--- src/rtl/wb_reg_file.sv ---
// rtl/wb_reg_file.sv - MIPS write-back stage register file with retire counter (option macro: WB_REG_FILE_BYPASS_EN)
module wb_reg_file #(
  parameter int          RETIRE_W = 32,
  parameter logic [31:0] NOP_WORD = 32'h0000_0000
) (
  input  logic                clk,
  input  logic                reset,
  input  logic                RegWrite,
  input  logic [4:0]          writeReg,
  input  logic [31:0]         wData,
  input  logic [31:0]         instru,
  input  logic [4:0]          readReg1,
  input  logic [4:0]          readReg2,
  output logic [31:0]         readData1,
  output logic [31:0]         readData2,
  input  logic [4:0]          dbgReg,
  output logic [31:0]         dbgData,
  output logic [RETIRE_W-1:0] retired
);

  // $0 has no storage; only indices 1..31 are real registers.
  logic [31:0]         regs_q [1:31];
  logic [RETIRE_W-1:0] retired_q;
  logic [RETIRE_W-1:0] retired_d;
  logic                wr_en;

  assign wr_en = RegWrite && (writeReg != 5'd0);

  // Retire counter next state: bubbles do not count, wraps naturally.
  always_comb begin
    retired_d = retired_q;
    if (instru != NOP_WORD) begin
      retired_d = retired_q + RETIRE_W'(1);
    end
  end

  // Register array commit; reset wins over a same-edge write.
  always_ff @(posedge clk) begin
    if (reset) begin
      for (int i = 1; i < 32; i++) begin
        regs_q[i] <= 32'h0;
      end
    end else if (wr_en) begin
      regs_q[writeReg] <= wData;
    end
  end

  // Retired-instruction counter register.
  always_ff @(posedge clk) begin
    if (reset) begin
      retired_q <= '0;
    end else begin
      retired_q <= retired_d;
    end
  end

  // Committed-state read ports; index 0 always reads zero.
  always_comb begin
    readData1 = (readReg1 == 5'd0) ? 32'h0 : regs_q[readReg1];
    readData2 = (readReg2 == 5'd0) ? 32'h0 : regs_q[readReg2];
    dbgData   = (dbgReg   == 5'd0) ? 32'h0 : regs_q[dbgReg];
`ifdef WB_REG_FILE_BYPASS_EN
    // Same-cycle forwarding of the WB result to ID; wr_en already excludes $0.
    if (wr_en && (writeReg == readReg1)) begin
      readData1 = wData;
    end
    if (wr_en && (writeReg == readReg2)) begin
      readData2 = wData;
    end
`endif
  end

  assign retired = retired_q;

endmodule

--- config.mk ---
export PLATFORM = asap7
export DESIGN_NAME = wb_reg_file
export DESIGN_NICKNAME = d
export VERILOG_FILES = /design/src/rtl/wb_reg_file.sv
export SDC_FILE = /design/constraint.sdc
export NUM_CORES = 2
export LEC_CHECK = 0
export CAP_MARGIN = 20
export CORE_ASPECT_RATIO = 1.25
export CORE_MARGIN = 1
export CORE_UTILIZATION = 55
export CORNER = TC
export CTS_CLUSTER_SIZE = 20
export DETAILED_ROUTE_END_ITERATION = 16
export DONT_BUFFER_PORTS = 1
export HOLD_SLACK_MARGIN = 10.0
export PLACE_DENSITY = 0.79
export SLEW_MARGIN = 20
export SYNTH_ARGS = -nofsm -noshare
export SYNTH_HDL_FRONTEND = slang
export SYNTH_SLANG_ARGS = --single-unit
export TNS_END_PERCENT = 20
--- constraint.sdc ---
# times in ps, capacitances in fF
create_clock -name clk -period 410 [get_ports clk]
set_clock_uncertainty 10 [all_clocks]
set_input_delay 20.5 -clock clk [delete_from_list [all_inputs] [get_ports clk]]
set_output_delay 20.5 -clock clk [all_outputs]
set_load 0.5 [all_outputs]
After elaboration in Yosys (flattened, before gate mapping). Memories as Yosys holds them, arrays and structs flattened. Cells that the tools add are included.

Add/subtract/negate cells: 1. Reductions and logical operators: 7. Shift-type cells: 0. $mul: 0. Equal/unequal tests: 0. Divide/modulo/power cells: 0. Bitwise operators: 0. Multiplexer cells: 11. $lt $le $gt $ge: 0.

Operators by type and width (number): 2-to-1 mux 32 bit (4); adder 32 x 1 -> 32 bit, second input constant (1); nonzero test 32 bit (1); OR reduction 32 bit (1); logical NOT 5 bit (3); 2-to-1 mux 1 bit (6); 2-to-1 mux 5 bit (1); nonzero test 5 bit (1); logical AND 1 bit (1).

Logic and storage cells: 21. Memories: 1. Memory bits (read-only): 0. Bits in registers: 32. Bits in latches: 0. Bits in writable memories: 992. Input bits: 87. Output and inout bits: 128.

Memories: regs_q (depth 31, width 32, rd ports 3, clocked after Yosys merged registers in 0, wr ports 31, RTL line 22) `logic [31:0] regs_q [1:31];`.

Depth between registers and ports, before layout.
Depth in word-level cells: 7. Gate-level depth with buffers: 9. Mapped depth without buffers: 6.

Least setup slack after synthesis. OpenSTA, ideal clock, no wires.

Kind: register -> register. Start: register retired_q[1] (netlist: retired[1]). End: register retired_q[17] (netlist: retired[17]). Clock period less this slack: 318.3 ps. Buffers on the path: 1. Data required time: 379.1 ps. Setup slack: 91.7 ps. Stages on the path, launching flop included: 7. Arrival: 287.4 ps. Cell sequence: DFFHQNx1 > OR4x1 > OR4x2 > BUFx6f > OR3x1 > OR4x1 > AOI21x1.

Cells in the longest elaborated chain, start to end: 1.

RTL lines: from (decl) (RTL line 23) `logic [RETIRE_W-1:0] retired_q;`; from (signal assigned) (RTL line 53) `retired_q <= retired_d;`; adder 32 x 1 -> 32 bit (RTL line 33) `retired_d = retired_q + RETIRE_W'(1);`.

No other way between the ends. A chain may end at the register's enable or synchronous reset.

Worst setup path after layout.
Start: input dbgReg[0]. End: output dbgData[10].

Cells in the longest elaborated chain, start to end: 2. Elaborated cells between the ends (all ways): 3. Classes of those cells: mux (1); reduce/logical (1); memory (1).

RTL lines: from (decl) (RTL line 16) `input logic [4:0] dbgReg,`; memory (31 x 32 bit) or logical NOT 5 bit (tied branches); 2-to-1 mux 32 bit (*) (RTL line 61) `dbgData = (dbgReg == 5'd0) ? 32'h0 : regs_q[dbgReg];`; to (decl) (RTL line 17) `output logic [31:0] dbgData,`.

Mark *: on every way between the ends. The rest lies on a longest branch, timed or not.

==> reports/qor.txt <==
Hold endpoint - regs_q[20][22]
Compound-Gate Fraction of Synth Area - 0.431
# setup viols final - 46
Period utilization - 1.16
Detail Route Antenna Nets - 0
Core area - 0.00190 mm^2
Antenna cells - 0
Routed M4 length - 8.09 mm
Num CTS Buffers - 58
Total vias in the final route - 92600
Hold_ws - 20.3 ps
PwrDens - 6470 mW/mm^2
Mean Syn Cell Area - 0.117 um^2
1st-pass router iterations - 6
Hold Path Origin - wData[22]
Share of post-route cells with drive strength above 1 - 0.378
Slew of the pin with the lowest slew margin - 314 ps
Worst r2r dst - retired[19]
Filler cells - 9226
Static leakage - 1100 nW
Failing checks - setup timing
Critical path launch point type - input pin
Drt initial violations - 2654
Cell Area, Synth - 0.00105 mm^2
Grt total ovfl - 0
Wire length on M2 - 9.03 mm
Yosys cell types - 38
Tot GR Track Use - 0.200
Final worst slack - -65.2 ps
Clk root buf - BUFx16f
Vias in the first global route - 77600
Placement Cell Area - 0.00104 mm^2
R2R depth - 5
Crit path kind - in2out
# nets final - 8752
# port buffers - 0
VDD IR max - 4750 uV
Hold Fails Final Rpt - 0
Die height - 50.9 um
Largest family of logic cells by synthesized area - compound AO/OA/AOI/OAI gates
Worst Setup End Kind - output pin
Post-DR vias/cell - 10.1
Reg clk slew, reported paths - 15 ps
Worst Hold Path Cells - 4
CP arrival - 445 ps
Global placer's final weighted congestion - 0.619
Seq/Total Area, Yosys - 0.284
Finished Cell Area - 0.00110 mm^2
Unrepaired setup endpoints after global routing - true
Initial Util - 0.554
CP max FO - 79
Status - finished, violations left
Reg-to-reg startpoint - retired[1]
DR WL/cell - 4.07 um
Post-synthesis simple-gate area fraction - 0.184
M3 WL post-DR - 17.3 mm
Adder-Cell Fraction of Synth Area - 0
Yosys reg bits - 1024
Maximum number of pins on one net before global-route repair - 184
Max-Cap Viols - 0
Reg-to-reg slack, setup - 66 ps
First-pass GRT wire length - 50.4 mm
Latest clock arrival within the worst-skew pair - 106 ps
DP Wirelength - 22.2 mm
Min-Delay Path Class - in2reg
Post-Syn Instances - 8969
Max-slew violation count - 0
FF+latch area - 299 um^2
Area grow syn2layout - 4.46%
Syn Nets - 9056
Xor and xnor fraction of the mapped netlist area - 0.00224
Final Total Pwr - 0.00711 W
Post-Place Worst Slack - -154 ps
Clock sink total - 1024
Critical Path RT - 380 ps
Clk buf depth - 3
Post-route minimum period - 475 ps
Ports - 215
Synth warn - 2
H-tree depth - 2
CTS tree - done
DRC viols - 0
Max_slew headroom - 0.0182
Die width - 41.1 um
Core Rows - 180
FMAX - 2100 MHz
Full die area - 0.00209 mm^2
Multi-input logic area - 650 um^2
Wirelength, routed - 37.2 mm
[metrics by stage]
stage,util,setup TNS [ps],instances
floorplan,-,0,8969
CTS,0.573,-38.8,9099
global placement,0.545,-36750,8741
global route,0.579,-922,9135
finish,0.579,-1782,9135
detailed placement,0.545,-38615,8745
[routing by layer]
layer	share of wire	GRT usage	up-vias
M5	0.069	0.0826	118
M1	-	-	31100
M7	0.00054	0.000709	-
M3	0.47	0.401	10900
M6	0.0055	0.00567	12
M4	0.22	0.0950	1756
M2	0.24	0.398	48800
[registers in the layout, indices dropped and copies added (netlist names)]
register and count:
retired 32, regs_q 992
[where the power goes]
| group | total [W] | switching (W) | internal (W) | leakage, nW |
|---|---|---|---|---|
| logic | 0.00147 | 0.000810 | 0.000660 | 828 |
| registers | 0.00307 | 0.0000503 | 0.00302 | 225 |
| clock network | 0.00257 | 0.00109 | 0.00148 | 44.2 |
| total | 0.00711 | 0.00195 | 0.00516 | 1100 |
[kinds of logic (layout without fill, tap and decap cells)]
| kind of cell | Yosys count | in the layout |
|---|---|---|
| AO/OA/AOI/OAI | 4064 | 4064 |
| buffers and inverters | 1684 | 1399 |
| flip-flops | 1024 | 1024 |
| XOR/XNOR | 14 | 14 |
| AND/OR/NAND/NOR | 2183 | 2183 |
[cell usage in the layout, fill, tap and decap left out, drive strengths merged]
cell     netlist  routed
AO221        136     136
AOI21          3       3
AND4           8       8
XNOR2         14      14
DFFHQN      1024    1024
AND2         398     398
AOI211         5       5
AO21         619     619
OA22           6       6
NOR2         121     121
BUF         1013     725
OR3          492     492
OAI21        987     987
AND3         106     106
AO22          26      26
OR5            7       7
NAND2        983     983
CKINVDC        0       2
OR2           21      21
INV          671     672
AOI221        76      76
OAI22          6       6
OA211        960     960
AOI22         51      51
OA21        1101    1101
AO33          23      23
AO32          65      65
OR4           47      47
[synthesized netlist by cell type (all sizes together)]
cell type	count	area, um^2
OR4	47	4.81
NOR2	121	10.6
AND2	398	34.9
BUF	1013	75.3
INV	671	29.4
AO221	136	19.8
OA211	960	112
NAND2	983	87.0
AO21	619	54.2
OR3	492	43.0
OAI21	987	115
XNOR2	14	2.36
OR5	7	0.816
AO22	26	3.41
AOI21	3	0.350
OR2	21	1.92
AND4	8	0.816
AOI22	51	7.44
OAI22	6	0.875
AOI211	5	0.875
DFFHQN	1024	299
AND3	106	9.29
AO33	23	3.35
OA22	6	0.875
OA21	1101	112
AO32	65	7.58
AOI221	76	15.5
[worst max-delay path, stage by stage]
cell and delay, ps:
BUFx24 77, BUFx6f 29, BUFx16f 42, OA211x2 50, OR3x1 30, OA211x2 36
OR3x1 35, OA21x2 26
[final cells by class]
class                           instances  area share
Clock buffer                           76      0.0247
Multi-Input combinational cell       6261       0.591
Clock inverter                          3    0.000623
Tap cell                              451      0.0120
Inverter                              671      0.0274
Timing Repair Buffer                  649      0.0731
Sequential cell                      1024       0.272
[worst max-delay path by stage]
stage / endpoint / cells after the start / start
after floorplan: retired[17] / 6 / retired[1]
after global placement: regs_q[31][12] / 7 / reset
after detailed placement: regs_q[31][17] / 7 / reset
after CTS: readData2[2] / 10 / readReg2[1]
after global routing: dbgData[31] / 9 / dbgReg[0]
final: dbgData[10] / 8 / dbgReg[0]
[timing repair]
item / 4_1_cts / 5_1_grt
pin swaps: 2 / 9
cloned: 15 / 16
setup endpoints to repair: 285 / 331
setup buffers: 3 / 12
hold buffers: 257 / 0
endpoints found under the hold margin: 1024 / 0
Power figures use the tool's default switching activity.
